$ cat config.mk
export PLATFORM = ihp-sg13g2
export DESIGN_NAME = oled_spi_scheduler
export DESIGN_NICKNAME = d
export VERILOG_FILES = /design/src/rtl/oled_spi_scheduler.sv
export SDC_FILE = /design/constraint.sdc
export NUM_CORES = 1
export LEC_CHECK = 0
export ABC_AREA = 1
export ABC_CLOCK_PERIOD_IN_PS = 1800
export BUFFER_PORTS_ARGS = -buffer_cell sg13g2_buf_4
export CORE_MARGIN = 22
export CORE_UTILIZATION = 61
export DETAILED_ROUTE_END_ITERATION = 6
export PLACE_DENSITY = 0.84
export SKIP_CTS_REPAIR_TIMING = 1
export SYNTH_ARGS = -nofsm -noshare
export SYNTH_HDL_FRONTEND = slang
export SYNTH_SLANG_ARGS = --single-unit
$ cat constraint.sdc
create_clock -name clk_i -period 1.8 [get_ports clk_i]
set_input_delay 0.09 -clock clk_i [delete_from_list [all_inputs] [get_ports clk_i]]
set_output_delay 0.09 -clock clk_i [all_outputs]
set_load 0.005 [all_outputs]
$ cat src/rtl/oled_spi_scheduler.sv
// oled_spi_scheduler
// Shares one OLED SPI write port (SCLK, nCS, DnC, SDIN) between the command
// sequencer and the frame-data streamer. Each granted byte is shifted MSB
// first in SPI mode 0, with SCLK half-period = CLK_DIV clocks.
// Command wins by default. After MAX_CMD_RUN consecutive command grants made
// while data was waiting, the next grant goes to data.
// Optional feature: define OLED_SPI_BURST_EN to chain back-to-back bytes from
// the same requester without releasing nCS (the GAP phase is skipped).
//
// Handshake: a requester raises *_req_i with *_byte_i stable and holds both
// until it sees its one-cycle *_ack_o pulse. The byte is captured on the clock
// edge that raises the ack. The requester may change or drop req/byte only
// after the ack has been observed.
module oled_spi_scheduler #(
    parameter int unsigned CLK_DIV     = 4,
    parameter int unsigned MAX_CMD_RUN = 8
) (
    input  logic       clk_i,
    input  logic       rst_i,
    input  logic       cmd_req_i,
    input  logic [7:0] cmd_byte_i,
    output logic       cmd_ack_o,
    input  logic       data_req_i,
    input  logic [7:0] data_byte_i,
    output logic       data_ack_o,
    output logic       busy_o,
    output logic       sclk_o,
    output logic       ncs_o,
    output logic       dnc_o,
    output logic       sdin_o,
    output logic [1:0] state_o
);

    typedef enum logic [1:0] {
        S_IDLE  = 2'd0,
        S_SHIFT = 2'd1,
        S_HOLD  = 2'd2,
        S_GAP   = 2'd3
    } state_t;

    localparam logic [7:0] DIV_LAST = 8'(CLK_DIV - 1);
    localparam logic [7:0] MAX_RUN  = 8'(MAX_CMD_RUN);

    state_t     state_q;
    logic [7:0] div_q;      // cycle count inside the current half-period
    logic [3:0] phase_q;    // half-period index within the byte (0..15)
    logic [7:0] run_q;      // consecutive command grants while data waited
    logic [7:0] shift_q;
    logic       sclk_q;
    logic       ncs_q;
    logic       dnc_q;
    logic       sdin_q;
    logic       cmd_ack_q;
    logic       data_ack_q;
    logic       busy_q;

    logic       div_last;
    logic       any_req_d;
    logic       pick_data_d;
    logic [7:0] run_d;
    logic [7:0] grant_byte_d;
    logic       grant_d;

    assign div_last = (div_q == DIV_LAST);

    // Arbitration: pick the winner, its byte, the next run count, and whether
    // this edge is a grant edge.
    always_comb begin
        any_req_d    = cmd_req_i | data_req_i;
        pick_data_d  = data_req_i & (~cmd_req_i | (run_q == MAX_RUN));
        run_d        = '0;
        if (!pick_data_d && data_req_i) begin
            run_d = run_q + 8'd1;
        end
        grant_byte_d = pick_data_d ? data_byte_i : cmd_byte_i;
        grant_d      = 1'b0;
        case (state_q)
            S_IDLE:  grant_d = any_req_d;
`ifdef OLED_SPI_BURST_EN
            // Chain only when the same requester wins at the end of HOLD.
            S_HOLD:  grant_d = div_last & any_req_d & (pick_data_d == dnc_q);
`endif
            default: grant_d = 1'b0;
        endcase
    end

    // Main FSM: grant/capture, bit serialisation, HOLD and GAP timing.
    always_ff @(posedge clk_i) begin
        if (rst_i) begin
            state_q    <= S_IDLE;
            div_q      <= '0;
            phase_q    <= '0;
            run_q      <= '0;
            shift_q    <= '0;
            sclk_q     <= 1'b0;
            ncs_q      <= 1'b1;
            dnc_q      <= 1'b0;
            sdin_q     <= 1'b0;
            cmd_ack_q  <= 1'b0;
            data_ack_q <= 1'b0;
            busy_q     <= 1'b0;
        end else begin
            cmd_ack_q  <= 1'b0;
            data_ack_q <= 1'b0;
            if (grant_d) begin
                state_q    <= S_SHIFT;
                div_q      <= '0;
                phase_q    <= '0;
                run_q      <= run_d;
                shift_q    <= grant_byte_d;
                sdin_q     <= grant_byte_d[7];
                sclk_q     <= 1'b0;
                ncs_q      <= 1'b0;
                dnc_q      <= pick_data_d;
                busy_q     <= 1'b1;
                cmd_ack_q  <= ~pick_data_d;
                data_ack_q <= pick_data_d;
            end else begin
                case (state_q)
                    S_IDLE: begin
                    end
                    S_SHIFT: begin
                        if (div_last) begin
                            div_q <= '0;
                            if (phase_q == 4'd15) begin
                                state_q <= S_HOLD;
                                sclk_q  <= 1'b0;
                            end else begin
                                phase_q <= phase_q + 4'd1;
                                sclk_q  <= ~sclk_q;
                                // Falling SCLK edge: present the next bit.
                                if (sclk_q) begin
                                    sdin_q  <= shift_q[6];
                                    shift_q <= {shift_q[6:0], 1'b0};
                                end
                            end
                        end else begin
                            div_q <= div_q + 8'd1;
                        end
                    end
                    S_HOLD: begin
                        if (div_last) begin
                            div_q   <= '0;
                            state_q <= S_GAP;
                            ncs_q   <= 1'b1;
                        end else begin
                            div_q <= div_q + 8'd1;
                        end
                    end
                    S_GAP: begin
                        if (div_last) begin
                            div_q   <= '0;
                            state_q <= S_IDLE;
                            busy_q  <= 1'b0;
                        end else begin
                            div_q <= div_q + 8'd1;
                        end
                    end
                    default: state_q <= S_IDLE;
                endcase
            end
        end
    end

    assign cmd_ack_o  = cmd_ack_q;
    assign data_ack_o = data_ack_q;
    assign busy_o     = busy_q;
    assign sclk_o     = sclk_q;
    assign ncs_o      = ncs_q;
    assign dnc_o      = dnc_q;
    assign sdin_o     = sdin_q;
    assign state_o    = state_q;

endmodule

$ cat ihp-sg13g2_excerpts/config.mk
# From ihp-sg13g2/config.mk (excerpt)
# A value set with ?= is a default, which the design's own settings replace.
export DONT_USE_CELLS += \
sg13g2_lgcp_1 \
sg13g2_sighold \
sg13g2_slgcp_1 \
sg13g2_dfrbp_2
export MIN_ROUTING_LAYER    ?= Metal2
export MAX_ROUTING_LAYER    ?= Metal5
$ cat ihp-sg13g2_excerpts/tech.lef
# From ihp-sg13g2/lef/sg13g2_tech.lef (excerpt)
LAYER Metal2
  TYPE ROUTING ;
  DIRECTION VERTICAL ;
  PITCH 0.48 ;
  WIDTH 0.20 ;
END Metal2
LAYER Metal3
  TYPE ROUTING ;
  DIRECTION HORIZONTAL ;
  PITCH 0.42 ;
  WIDTH 0.20 ;
END Metal3
LAYER Metal4
  TYPE ROUTING ;
  DIRECTION VERTICAL ;
  PITCH 0.48 ;
  WIDTH 0.20 ;
END Metal4
LAYER Metal5
  TYPE ROUTING ;
  DIRECTION HORIZONTAL ;
  PITCH 0.42 ;
  WIDTH 0.20 ;
END Metal5
# From ihp-sg13g2/lef/sg13g2_stdcell.lef (excerpt)
SITE CoreSite
  CLASS CORE ;
  SIZE 0.48 BY 3.78 ;
END CoreSite
$ cat ihp-sg13g2_excerpts/setRC.tcl
# From ihp-sg13g2/setRC.tcl (excerpt)
# kohm/um and pF/um, for estimates until the routed wires are extracted.
set_layer_rc -layer Metal2 -resistance 2.53519E-03 -capacitance 1.69121E-04
set_layer_rc -layer Metal3 -resistance 1.54329E-03 -capacitance 1.82832E-04
set_layer_rc -layer Metal4 -resistance 6.31424E-04 -capacitance 1.66454E-04
set_layer_rc -layer Metal5 -resistance 6.84051E-04 -capacitance 8.57431E-05
set_wire_rc -signal -resistance 2.07259E-03 -capacitance 1.73072E-04
set_wire_rc -clock -resistance 2.48603E-03 -capacitance 1.44812E-04
$ cat ihp-sg13g2_excerpts/cells.lib
/* Parts of the Liberty data used for synthesis and timing (excerpt, values as in the source).
   Cells: for some kinds of gate, the type with the most instances after synthesis of run 1. It also
   covers part of the worst setup path after synthesis of run 1. Delay tables are given for some
   arcs of that path. The other tables are samples, cut to their first index points. Other cells,
   attributes and tables are omitted. */
/* ihp-sg13g2/lib/sg13g2_stdcell_typ_1p20V_25C.lib */
library (sg13g2_stdcell_typ_1p20V_25C) {
  delay_model : table_lookup;
  capacitive_load_unit (1,pf);
  leakage_power_unit : "1pW";
  time_unit : "1ns";
  voltage_unit : "1V";
  input_threshold_pct_fall : 50;
  input_threshold_pct_rise : 50;
  nom_temperature : 25;
  nom_voltage : 1.2;
  output_threshold_pct_fall : 50;
  output_threshold_pct_rise : 50;
  slew_lower_threshold_pct_fall : 20;
  slew_lower_threshold_pct_rise : 20;
  slew_upper_threshold_pct_fall : 80;
  slew_upper_threshold_pct_rise : 80;
  operating_conditions (sg13g2_stdcell_typ_1p20V_25C) {
    process : 1;
    temperature : 25;
    voltage : 1.2;
  }
  lu_table_template (TIMING_DELAY_7x7ds1) {
    variable_1 : input_net_transition;
    variable_2 : total_output_net_capacitance;
  }
  power_lut_template (passive_POWER_7x1ds1) {
    variable_1 : input_transition_time;
  }
  cell (sg13g2_dfrbpq_1) {
    area : 48.9888;
    cell_leakage_power : 510.516;
    pin (Q) {
      direction : "output";
      function : "IQ";
      max_capacitance : 0.3;
    }
    pin (CLK) {
      direction : "input";
      capacitance : 0.00276968;
      internal_power () {
        rise_power (passive_POWER_7x1ds1) {
          index_1 ("0.0186, 0.0966");
          values ( \
            "0.0110468, 0.0106605" \
          );
        }
      }
    }
    pin (D) {
      direction : "input";
      capacitance : 0.00141962;
    }
    pin (RESET_B) {
      direction : "input";
      capacitance : 0.00508666;
    }
    ff (IQ,IQN) {
      clear : "RESET_B'";
      clocked_on : "CLK";
      next_state : "D";
    }
  }
  cell (sg13g2_nand2_1) {
    area : 7.2576;
    cell_leakage_power : 81.2456;
    pin (Y) {
      direction : "output";
      function : "!(A*B)";
      max_capacitance : 0.3;
    }
    pin (A) {
      direction : "input";
      capacitance : 0.00288593;
    }
    pin (B) {
      direction : "input";
      capacitance : 0.00297812;
    }
  }
  cell (sg13g2_nand3_1) {
    area : 9.072;
    pin (Y) {
      direction : "output";
      function : "!(A*B*C)";
      max_capacitance : 0.3;
      timing () {
        related_pin : "A";
        timing_sense : negative_unate;
        timing_type : combinational;
        cell_fall (TIMING_DELAY_7x7ds1) {
          index_1 ("0.0186, 0.0966, 0.174, 0.3294, 0.6408, 1.263, 2.5074");
          index_2 ("0.001, 0.0234, 0.039, 0.0648, 0.108, 0.18, 0.3");
          values ( \
            "0.0439296, 0.180243, 0.273306, 0.426913, 0.684112, 1.11264, 1.82685", \
            "0.0694206, 0.217081, 0.310674, 0.464647, 0.722055, 1.15111, 1.86538", \
            "0.0856332, 0.252329, 0.347774, 0.502035, 0.759518, 1.18809, 1.90242", \
            "0.108146, 0.311207, 0.416124, 0.575859, 0.834069, 1.2623, 1.97746", \
            "0.140848, 0.401689, 0.527262, 0.708536, 0.98259, 1.41476, 2.12781", \
            "0.187646, 0.531913, 0.692326, 0.915855, 1.23504, 1.70455, 2.43509", \
            "0.254861, 0.712685, 0.926169, 1.21319, 1.61689, 2.17871, 2.99382" \
          );
        }
      }
    }
    pin (A) {
      direction : "input";
      capacitance : 0.00287977;
    }
    pin (B) {
      direction : "input";
      capacitance : 0.00300949;
    }
    pin (C) {
      direction : "input";
      capacitance : 0.00297917;
    }
  }
  cell (sg13g2_nor2_1) {
    area : 7.2576;
    cell_leakage_power : 82.9235;
    pin (Y) {
      direction : "output";
      function : "!(A+B)";
      max_capacitance : 0.3;
    }
    pin (A) {
      direction : "input";
      capacitance : 0.00304068;
    }
    pin (B) {
      direction : "input";
      capacitance : 0.00291906;
    }
  }
  cell (sg13g2_nor2b_2) {
    area : 12.7008;
    pin (Y) {
      direction : "output";
      function : "!(A+!B_N)";
      max_capacitance : 0.6;
      timing () {
        related_pin : "B_N";
        timing_sense : positive_unate;
        timing_type : combinational;
        cell_rise (TIMING_DELAY_7x7ds1) {
          index_1 ("0.0186, 0.0966, 0.174, 0.3294, 0.6408, 1.263, 2.5074");
          index_2 ("0.001, 0.0468, 0.078, 0.1296, 0.216, 0.36, 0.6");
          values ( \
            "0.0785573, 0.213982, 0.30378, 0.452294, 0.700361, 1.11411, 1.80351", \
            "0.116584, 0.252127, 0.34221, 0.490906, 0.739416, 1.15316, 1.84362", \
            "0.14183, 0.278166, 0.368214, 0.51686, 0.765546, 1.17908, 1.86885", \
            "0.178896, 0.316831, 0.406917, 0.555457, 0.803968, 1.21797, 1.90772", \
            "0.230183, 0.372619, 0.462722, 0.611102, 0.859727, 1.27363, 1.96328", \
            "0.299348, 0.451771, 0.541562, 0.690273, 0.938432, 1.35275, 2.04218", \
            "0.39223, 0.563752, 0.653312, 0.801278, 1.05065, 1.46385, 2.15312" \
          );
        }
      }
    }
    pin (A) {
      direction : "input";
      capacitance : 0.00567165;
    }
    pin (B_N) {
      direction : "input";
      capacitance : 0.00268047;
    }
  }
}
* Use of the excerpt's cells after synthesis of run 1
Instances and area:
- nor2_1 | count 40, area 290.3 µm²
- dfrbpq_1 | count 36, area 1763.6 µm²
- nand2_1 | count 29, area 210.5 µm²
- nand3_1 | count 6, area 54.4 µm²
- nor2b_2 | count 2, area 25.4 µm²
- other types (22) | count 127, area 1168.4 µm²
- total | count 240, area 3512.6 µm²

* Cell delays on the worst setup path before layout of run 1
No wires, ideal clock.
Start of the path: kind reg-to-reg, clock arrival at the launching flip-flop 0.0000 ns
Arcs:
- dfrbpq_1 | timing arc CLK -> Q, edge in and out rise -> fall, input slew 0.0000 ns, fanout 6, load 0.0389 pF, arc delay 0.2344 ns, output arrival 0.2344 ns
- inv_8 | timing arc A -> Y, edge in and out fall -> rise, input slew 0.1247 ns, fanout 3, load 0.0114 pF, arc delay 0.0384 ns, output arrival 0.2728 ns
- nand2_2 | timing arc A -> Y, edge in and out rise -> fall, input slew 0.0311 ns, fanout 3, load 0.0137 pF, arc delay 0.0600 ns, output arrival 0.3328 ns
- nor3_2 | timing arc C -> Y, edge in and out fall -> rise, input slew 0.0543 ns, fanout 3, load 0.0110 pF, arc delay 0.1028 ns, output arrival 0.4356 ns
- nand3_1 | timing arc A -> Y, edge in and out rise -> fall, input slew 0.1089 ns, fanout 3, load 0.0133 pF, arc delay 0.1546 ns, output arrival 0.5902 ns
- nor3_2 | timing arc C -> Y, edge in and out fall -> rise, input slew 0.1410 ns, fanout 4, load 0.0146 pF, arc delay 0.1436 ns, output arrival 0.7339 ns
- nand2_2 | timing arc A -> Y, edge in and out rise -> fall, input slew 0.1410 ns, fanout 2, load 0.0084 pF, arc delay 0.0771 ns, output arrival 0.8110 ns
- nand2_2 | timing arc A -> Y, edge in and out fall -> rise, input slew 0.0576 ns, fanout 1, load 0.0027 pF, arc delay 0.0326 ns, output arrival 0.8436 ns
- nor2b_2 | timing arc B_N -> Y, edge in and out rise -> rise, input slew 0.0238 ns, fanout 1, load 0.0014 pF, arc delay 0.0823 ns, output arrival 0.9259 ns
At the end point: arrival time 0.9259 ns, required time 1.6812 ns, path slack 0.7552 ns

==> results of run 1 <==
-- layer usage --
layer   vias up  global-route usage
Metal4        0                   0
Metal3       14              0.0924
Metal1      923                   -
Metal2      693               0.156
Metal5        -                   0
-- power by group through the flow --
stage | clock, mW | sequential (mW) | combinational, mW
floorplan | 0 | 1.14 | 0.0795
global placement | 0 | 1.14 | 0.133
detailed placement | 0 | 1.14 | 0.136
CTS | 0.384 | 1.13 | 0.137
global route | 0.417 | 1.13 | 0.156
finish | 0.372 | 1.13 | 0.138
-- sequential cells by signal, summed over array words and instances (netlist names) --
| name | cells |
|---|---|
| sclk_o | 1 |
| dnc_o | 1 |
| data_ack_o | 1 |
| state_o | 2 |
| div_q | 8 |
| sdin_o | 1 |
| phase_q | 4 |
| cmd_ack_o | 1 |
| shift_q | 7 |
| run_q | 8 |
| ncs_o | 1 |
| busy_o | 1 |
-- cell families after synthesis --
kind of cell,share of synthesized area
compound gates,0.106
xor+xnor,0.00826
buf+inv,0.0682
flops,0.502
other cells,0.00207
simple gates,0.314
-- through the flow --
stage	hold WS (ns)	cell area [µm²]	util	setup WS, ns
2_1_floorplan	0.143	3770	-	0.755
3_3_place_gp	0.244	4170	0.771	0.575
3_5_place_dp	0.245	4170	0.771	0.550
4_1_cts	0.0101	4320	0.799	0.535
5_1_grt	0.0321	4340	0.802	0.410
6_report	0.0504	4340	0.802	0.550
-- layout make-up --
type	count	area [µm²]	share of cell area
Multi-Input combinational cell	169	1500	0.346
Clock buffer	9	131	0.0301
Inverter	28	172	0.0397
Sequential cell	36	1760	0.406
Tie cell	36	261	0.0602
Timing Repair Buffer	38	488	0.112
Clock inverter	4	21.8	0.00502
-- worst paths after layout --
check             startpoint  slack [ns]  cells past startpoint         end
hold reg to reg   phase_q[3]        0.29                      2  phase_q[3]
hold / removal    data_req_i        0.05                      2   cmd_ack_o
setup / recovery  state_o[0]        0.55                      7    div_q[4]
setup reg to reg  state_o[0]        0.55                      7    div_q[4]
-- layout by cell type (no fill, tap or decap), drive strengths merged --
cell	count
buf	46
nor2	42
dfrbpq	36
tiehi	36
nand2	34
inv	32
a21oi	23
nor3	16
o21ai	14
nand2b	9
nor2b	9
nand3b	8
nand3	6
nand4	2
a21o	2
xnor2	2
and2	1
a22oi	1
dlygate4sd3	1
-- worst register-to-register path, delay by kind of cell (launching register included) --
kind / cells / stage delay, ns
and+or+nand+nor: 4 / 0.43
DFF: 1 / 0.29
buffers and inverters: 3 / 0.40
==> flow_summary.json, run 1 <==
{
  "initialDrtViolationCount": 58,
  "path_cells": "inv_8 -> nand2_2 -> nor2_2 -> nor2_1 -> inv_1 -> buf_1 -> nor3_1",
  "slew_headroom": 0.897,
  "drc": 0,
  "die_h_um": 120,
  "metal3WireLength_mm": 2.48,
  "p_leak_nw": 89.1,
  "antenna_found_initial": 0,
  "io_buffers": 28,
  "clk_latency_ns": 0.22,
  "avgRoutedWirePerCell_um": 17.8,
  "h-tree-depth": 3,
  "top_layer": "Metal4",
  "rsz0062_at_grt": "false",
  "viasPerCell": 5.09,
  "ys.flop_type": "dfrbpq_1",
  "dr.pass1.iters": 4,
  "cts-buffers-inserted": 9,
  "synth_seq_cells": 36,
  "cp.arrival_ns": 1.33,
  "sw_frac_of_total": 0.162,
  "worstMarginPinSlew_ns": 0.258,
  "vias": 1630,
  "cp.buffers_inverters": 3,
  "fmax_mhz": 800,
  "finalCriticalPeriod_ns": 1.25,
  "finalSetupViolCount": 0,
  "grt_overflow": 0,
  "grt_pass1_vias": 1700,
  "crit_family": "simple AND/OR/NAND/NOR gates",
  "cts-root-buf": "buf_4",
  "syn_inst": 240,
  "ant_nets": 0,
  "yosysWarnings": 1,
  "place_congestion": 0.503,
  "grt_max_degree": 9,
  "p_per_area_nw_per_um2": 378,
  "synth_top_area_cell": "dfrbpq_1",
  "grt_first_pass_wirelength_mm": 9.50,
  "clock-sinks": 36,
  "min_path_type": "in2reg",
  "drv_fanout": 0,
  "area_delta_synth_final_pct": 23.6,
  "tap_cells": 0,
  "timing.final.max_slew_violations": 0,
  "cts.path.max_buffers": 2,
  "cp.required_ns": 1.88,
  "wl_metal2_mm": 3.15,
  "setup_tns_ns": 0,
  "die_w_um": 120,
  "drive_above_1_share": 0.163,
  "dp_hpwl_mm": 4.62,
  "syn_area_um2": 3510,
  "finalHoldViolations": 0,
  "ys_seq_area_frac": 0.502,
  "drv_cap": 0,
  "placedCellCount": 306,
  "cts_tree": "built",
  "p_sw_uw": 266,
  "pwr-share-comb": 0.084,
  "wirelength_mm": 5.70,
  "post-route-period-util": 0.694,
  "path_max_fanout": 8,
  "nFillCells": 248,
  "avgSynthCellArea_um2": 14.6,
  "io_pins": 29,
  "internal-power_mw": 1.37,
  "yosys-top-cells-count": "40 x nor2_1, 36 x dfrbpq_1, 29 x nand2_1",
  "antennaDiodeCount": 0,
  "core_um2": 5410,
  "synth.area.top_cells": "dfrbpq_1 50%, nor2_1 8.3%, nand2_1 6.0%",
  "clkPwrFrac": 0.227,
  "path_clk_slew_ns": 0.04,
  "nets": 338,
  "power_mw": 1.64,
  "worst_setup_path_start_kind": "flip-flop",
  "worst_setup_path_end_kind": "flip-flop",
  "worstSetupPathType": "reg2reg",
  "fin_cells": 320,
  "start_util": 0.649,
  "synth.distinct_cells": 27,
  "synth.most_common_cell": "nor2_1",
  "slowest_delay_ns": 0.29,
  "outcome": "complete, no violations",
  "pwr-share-seq": 0.689,
  "rows": 19,
  "gr-usage-all-layers": 0.0600,
  "irDropWorstVdd_v": 0.00231,
  "die_area_um2": 14400,
  "worst_path_max_delay_cell": "dfrbpq_1",
  "wl_metal4_um": 72,
  "synth_top_area_share": 0.502,
  "skew_ns": 0.00295
}
No activity file was read; power rests on OpenSTA's default activity.
==> run 2: changes to the inputs <==
ABC_CLOCK_PERIOD_IN_PS = 1200   (was 1800)
CORE_UTILIZATION = 57   (was 61)
PLACE_DENSITY = 0.79   (was 0.84)
clock period = 1.2 ns   (was 1.8 ns; I/O delays follow)
==> run 2 against run 1 <==
Net effect:
- global-route usage down 0.31 points
- first-iteration DRC count is 67% higher
- non-clock buffer count rose by 13
- wire length grew 4.7%
- via count up 3.4%
- worst setup slack got worse by 0.44 ns
- largest cell class unchanged
- largest power group unchanged
- highest routed layer unchanged
==> flow_summary.json, run 2 (synthesis results as in run 1) <==
{
  "io_buffers": 28,
  "initialDrtViolationCount": 97,
  "drv_fanout": 0,
  "placedCellCount": 315,
  "final_cell_area_um2": 4510,
  "place_congestion": 0.503,
  "cp.buffers_inverters": 1,
  "p_per_area_nw_per_um2": 550,
  "core_um2": 5910,
  "cts.path.max_buffers": 2,
  "antennaDiodeCount": 0,
  "p_sw_uw": 409,
  "die_w_um": 123,
  "area_delta_synth_final_pct": 28.5,
  "cp.required_ns": 1.30,
  "sw_frac_of_total": 0.165,
  "rsz0062_at_grt": "false",
  "finalCriticalPeriod_ns": 1.09,
  "worst_setup_path_end_kind": "flip-flop",
  "utilization": 0.763,
  "fmax_mhz": 916,
  "worst-r2r-cell-count": 8,
  "path_max_fanout": 7,
  "worstSetupPathType": "reg2reg",
  "worst_setup_path_start_kind": "flip-flop",
  "min_path_type": "in2reg",
  "vias": 1685,
  "grt_max_degree": 9,
  "die_h_um": 123,
  "reg2reg_slack_ns": 0.11,
  "antenna_found_initial": 0,
  "h-tree-depth": 3,
  "drv_cap": 0,
  "die_area_um2": 15000,
  "clock-sinks": 36,
  "io_pins": 29,
  "finalHoldViolations": 0,
  "reg2reg_to": "run_q[7]",
  "avgRoutedWirePerCell_um": 17.9,
  "clkPwrFrac": 0.227,
  "gr-usage-all-layers": 0.0569,
  "pre_cts_ws_ns": 0.0247,
  "start_util": 0.594,
  "ant_nets": 0,
  "cts_tree": "built",
  "wirelength_mm": 5.97,
  "final_cell_mix": "39 x buf_4, 37 x nor2_1, 36 x tiehi",
  "grt_first_pass_wirelength_mm": 9.91,
  "post-route-period-util": 0.910,
  "whs_ns": 0.00997,
  "internal-power_mw": 2.07,
  "tap_cells": 0,
  "r2r_start": "state_o[1]",
  "rows": 20,
  "outcome": "complete, no violations",
  "grt_pass1_vias": 1734,
  "timing.final.max_slew_violations": 0,
  "pwr-share-comb": 0.091,
  "slew_headroom": 0.919,
  "grt_overflow": 0,
  "path_clk_slew_ns": 0.04,
  "setup_ws_ns": 0.108,
  "worst_path_max_delay_cell": "dfrbpq_2",
  "path_depth": 8,
  "drc": 0,
  "irDropWorstVdd_v": 0.00706,
  "layout_commonest_cell": "buf_4",
  "crit_family": "simple AND/OR/NAND/NOR gates",
  "finalSetupViolCount": 0,
  "slowest_delay_ns": 0.23,
  "endpoint": "run_q[7]",
  "setup_tns_ns": 0,
  "worstMarginPinSlew_ns": 0.204,
  "cp.arrival_ns": 1.19,
  "drive_above_1_share": 0.216,
  "power_mw": 2.48,
  "cts-root-buf": "buf_4",
  "crit_top_cell": "nand2_2",
  "p_leak_nw": 109,
  "top_regs": "div_q x8, run_q x8, shift_q x7",
  "pwr-share-seq": 0.682,
  "skew_ns": 0.00489,
  "clk_latency_ns": 0.22,
  "dp_hpwl_mm": 4.72,
  "dr.pass1.iters": 4,
  "nets": 351,
  "viasPerCell": 5.06,
  "fin_cells": 333,
  "cts-buffers-inserted": 9,
  "dpl-instance-area_um2": 4260,
  "crit_path_start": "state_o[1]",
  "path_cells": "inv_4 -> nand2_2 -> nor3_2 -> nand3_1 -> nor3_2 -> nand2_2 -> nand2_2 -> nor2b_2"
}
[run 2: per-layer routing]
layer | GRT usage | wire, µm | up-vias
Metal4 | 0 | 101 | 0
Metal2 | 0.153 | 3440 | 717
Metal3 | 0.0838 | 2430 | 20
Metal1 | - | - | 948
Metal5 | 0 | 0 | -
[run 2: layout make-up]
type / instances / area (µm²)
sequential: 36 / 1770
tie: 36 / 261
clock buffer: 9 / 131
clock inverter: 4 / 21.8
timing repair buffer: 51 / 619
inverter: 28 / 176
fill: 294 / 1400
multi-input combinational: 169 / 1540
[run 2: worst register-to-register path: stages, from the launching register on]
cell	delay (ns)
dfrbpq_2	0.23
inv_4	0.04
nand2_2	0.08
nor3_2	0.13
nand3_1	0.14
nor3_2	0.16
nand2_2	0.08
nand2_2	0.03
nor2b_2	0.09
[run 2: how the worst min path moves through the flow]
stage                           from          to  depth (start not counted)  slack, ns
after floorplan                rst_i  shift_q[0]                          1       0.11
after global placement         rst_i  state_o[0]                          2       0.21
after detailed placement       rst_i  shift_q[0]                          2       0.22
after CTS                      rst_i  shift_q[0]                          2      -0.02
after global routing      data_req_i   cmd_ack_o                          2      0.002
final                     data_req_i   cmd_ack_o                          2       0.01
[run 2: power by group through the flow]
stage	combinational (mW)	clock, mW	sequential, mW
2_1_floorplan	0.119	0	1.71
3_3_place_gp	0.211	0	1.71
3_5_place_dp	0.216	0	1.71
4_1_cts	0.217	0.577	1.69
5_1_grt	0.253	0.625	1.70
6_report	0.225	0.564	1.69
==> run 3: changes to the inputs <==
CORE_UTILIZATION = 59   (was 57)
CTS_BUF_LIST = sg13g2_buf_8   (was unset)
PLACE_DENSITY = 0.82   (was 0.79)
SLEW_MARGIN = 20   (was unset)
==> run 3 against run 2 <==
Net effect:
- first-iteration DRC count fell by 57%
- via count rose by 3.7%
- cell count did not move
- register-to-register slack worse by 0.04 ns
- clock skew is 0.0013 ns lower
- design area increased by 0.84%
- critical path depth down 1
- critical endpoint unchanged
==> flow_summary.json, run 3 (synthesis results as in run 1) <==
{
  "start_util": 0.605,
  "reg2reg_to": "run_q[7]",
  "io_buffers": 28,
  "area_delta_synth_final_pct": 29.6,
  "cts.path.max_buffers": 2,
  "crit_path_start": "run_q[1]",
  "irDropWorstVdd_v": 0.00522,
  "grt_max_degree": 9,
  "min_path_type": "in2reg",
  "p_sw_uw": 463,
  "h-tree-depth": 3,
  "worstMarginPinSlew_ns": 0.210,
  "sw_frac_of_total": 0.165,
  "wl_metal4_um": 225,
  "vias": 1748,
  "core_um2": 5810,
  "placedCellCount": 315,
  "wl_metal2_mm": 3.64,
  "drv_cap": 0,
  "wirelength_mm": 6.22,
  "dp_hpwl_mm": 4.78,
  "cts-root-buf": "buf_8",
  "ant_nets": 0,
  "internal-power_mw": 2.35,
  "drv_fanout": 0,
  "finalCriticalPeriod_ns": 1.13,
  "reg2reg_slack_ns": 0.07,
  "drive_above_1_share": 0.195,
  "worstSetupPathType": "reg2reg",
  "finalSetupViolCount": 0,
  "finalHoldViolations": 0,
  "slew_headroom": 0.916,
  "pwr-share-seq": 0.604,
  "multi_input_comb_area_um2": 1520,
  "metal3WireLength_mm": 2.34,
  "grt_overflow": 0,
  "cts-buffers-inserted": 9,
  "clkPwrFrac": 0.317,
  "die_w_um": 121,
  "power_mw": 2.81,
  "pre_cts_ws_ns": 0.0218,
  "post-route-period-util": 0.942,
  "cp.required_ns": 1.25,
  "outcome": "complete, no violations",
  "p_per_area_nw_per_um2": 618,
  "antenna_found_initial": 0,
  "fin_cells": 333,
  "r2r_start": "run_q[1]",
  "dr.pass1.iters": 4,
  "fmax_mhz": 884,
  "grt_pass1_vias": 1725,
  "path_clk_slew_ns": 0.03,
  "final_cell_area_um2": 4550,
  "cts_tree": "built",
  "worst-r2r-cell-count": 7,
  "seq_area_um2": 1770,
  "viasPerCell": 5.25,
  "timing.final.max_slew_violations": 0,
  "worst_setup_path_end_kind": "flip-flop",
  "final_cell_mix": "37 x nor2_1, 36 x tiehi, 33 x dfrbpq_1",
  "io_pins": 29,
  "clk_latency_ns": 0.17,
  "setup_ws_ns": 0.0694,
  "worst_setup_path_start_kind": "flip-flop",
  "clock-sinks": 36,
  "initialDrtViolationCount": 42,
  "nFillCells": 252,
  "path_max_fanout": 4,
  "gr-usage-all-layers": 0.0612,
  "antennaDiodeCount": 0,
  "drc": 0,
  "cp.arrival_ns": 1.18,
  "avgRoutedWirePerCell_um": 18.7,
  "worstHoldStart": "rst_i",
  "dpl-instance-area_um2": 4250,
  "p_leak_nw": 108,
  "grt_first_pass_wirelength_mm": 9.73,
  "top_regs": "div_q x8, run_q x8, shift_q x7",
  "endpoint": "run_q[7]",
  "die_h_um": 121,
  "place_congestion": 0.477,
  "rows": 20,
  "skew_ns": 0.00359,
  "tap_cells": 0,
  "nets": 351,
  "layout_commonest_cell": "nor2_1",
  "die_area_um2": 14700,
  "pwr-share-comb": 0.079
}
run 3: cell type report:
class	instances	area share
flip-flops and latches	36	0.389
multi-input cells	169	0.335
repair buffers	51	0.130
tie cells	36	0.0574
clock buffers	9	0.0466
inverters	28	0.0379
clock inverters	4	0.00478
run 3: worst min path at each step:
stage,endpoint,slack (ns),cells past startpoint
3_3_place_gp,state_o[0],0.21,2
3_5_place_dp,shift_q[0],0.21,2
6_report,shift_q[0],0.04,2
4_1_cts,shift_q[0],0.03,2
5_1_grt,shift_q[0],0.03,2
2_1_floorplan,shift_q[0],0.11,1
run 3: per-layer routing:
layer   track usage  part of all wire  vias to the layer above
Metal5            0            0.0013                        -
Metal4            0             0.036                        2
Metal3       0.0833              0.38                       38
Metal2        0.174              0.59                      754
Metal1            -                 -                      954
run 3: power by group through the flow:
stage	Combinational, mW	Clock (mW)	Sequential (mW)
after floorplan	0.119	0	1.71
after global placement	0.212	0	1.71
after detailed placement	0.217	0	1.71
after CTS	0.219	0.903	1.70
after global routing	0.248	0.952	1.70
final	0.223	0.891	1.70
run 3: stage by stage:
step,TNS [ns],util,hold WS (ns)
floorplan,0,-,0.113
global placement,0,0.732,0.212
detailed placement,0,0.732,0.214
CTS,0,0.773,0.0297
global route,-0.00518,0.784,0.0289
finish,0,0.784,0.0377
run 3: worst max-delay path, stage by stage, from the launching register on:
cell	delay, ns
dfrbpq_1	0.20
nand2_1	0.11
nor3_2	0.17
nand3_1	0.17
nor3_2	0.17
nand2_2	0.09
nand2_2	0.03
nor2b_2	0.08
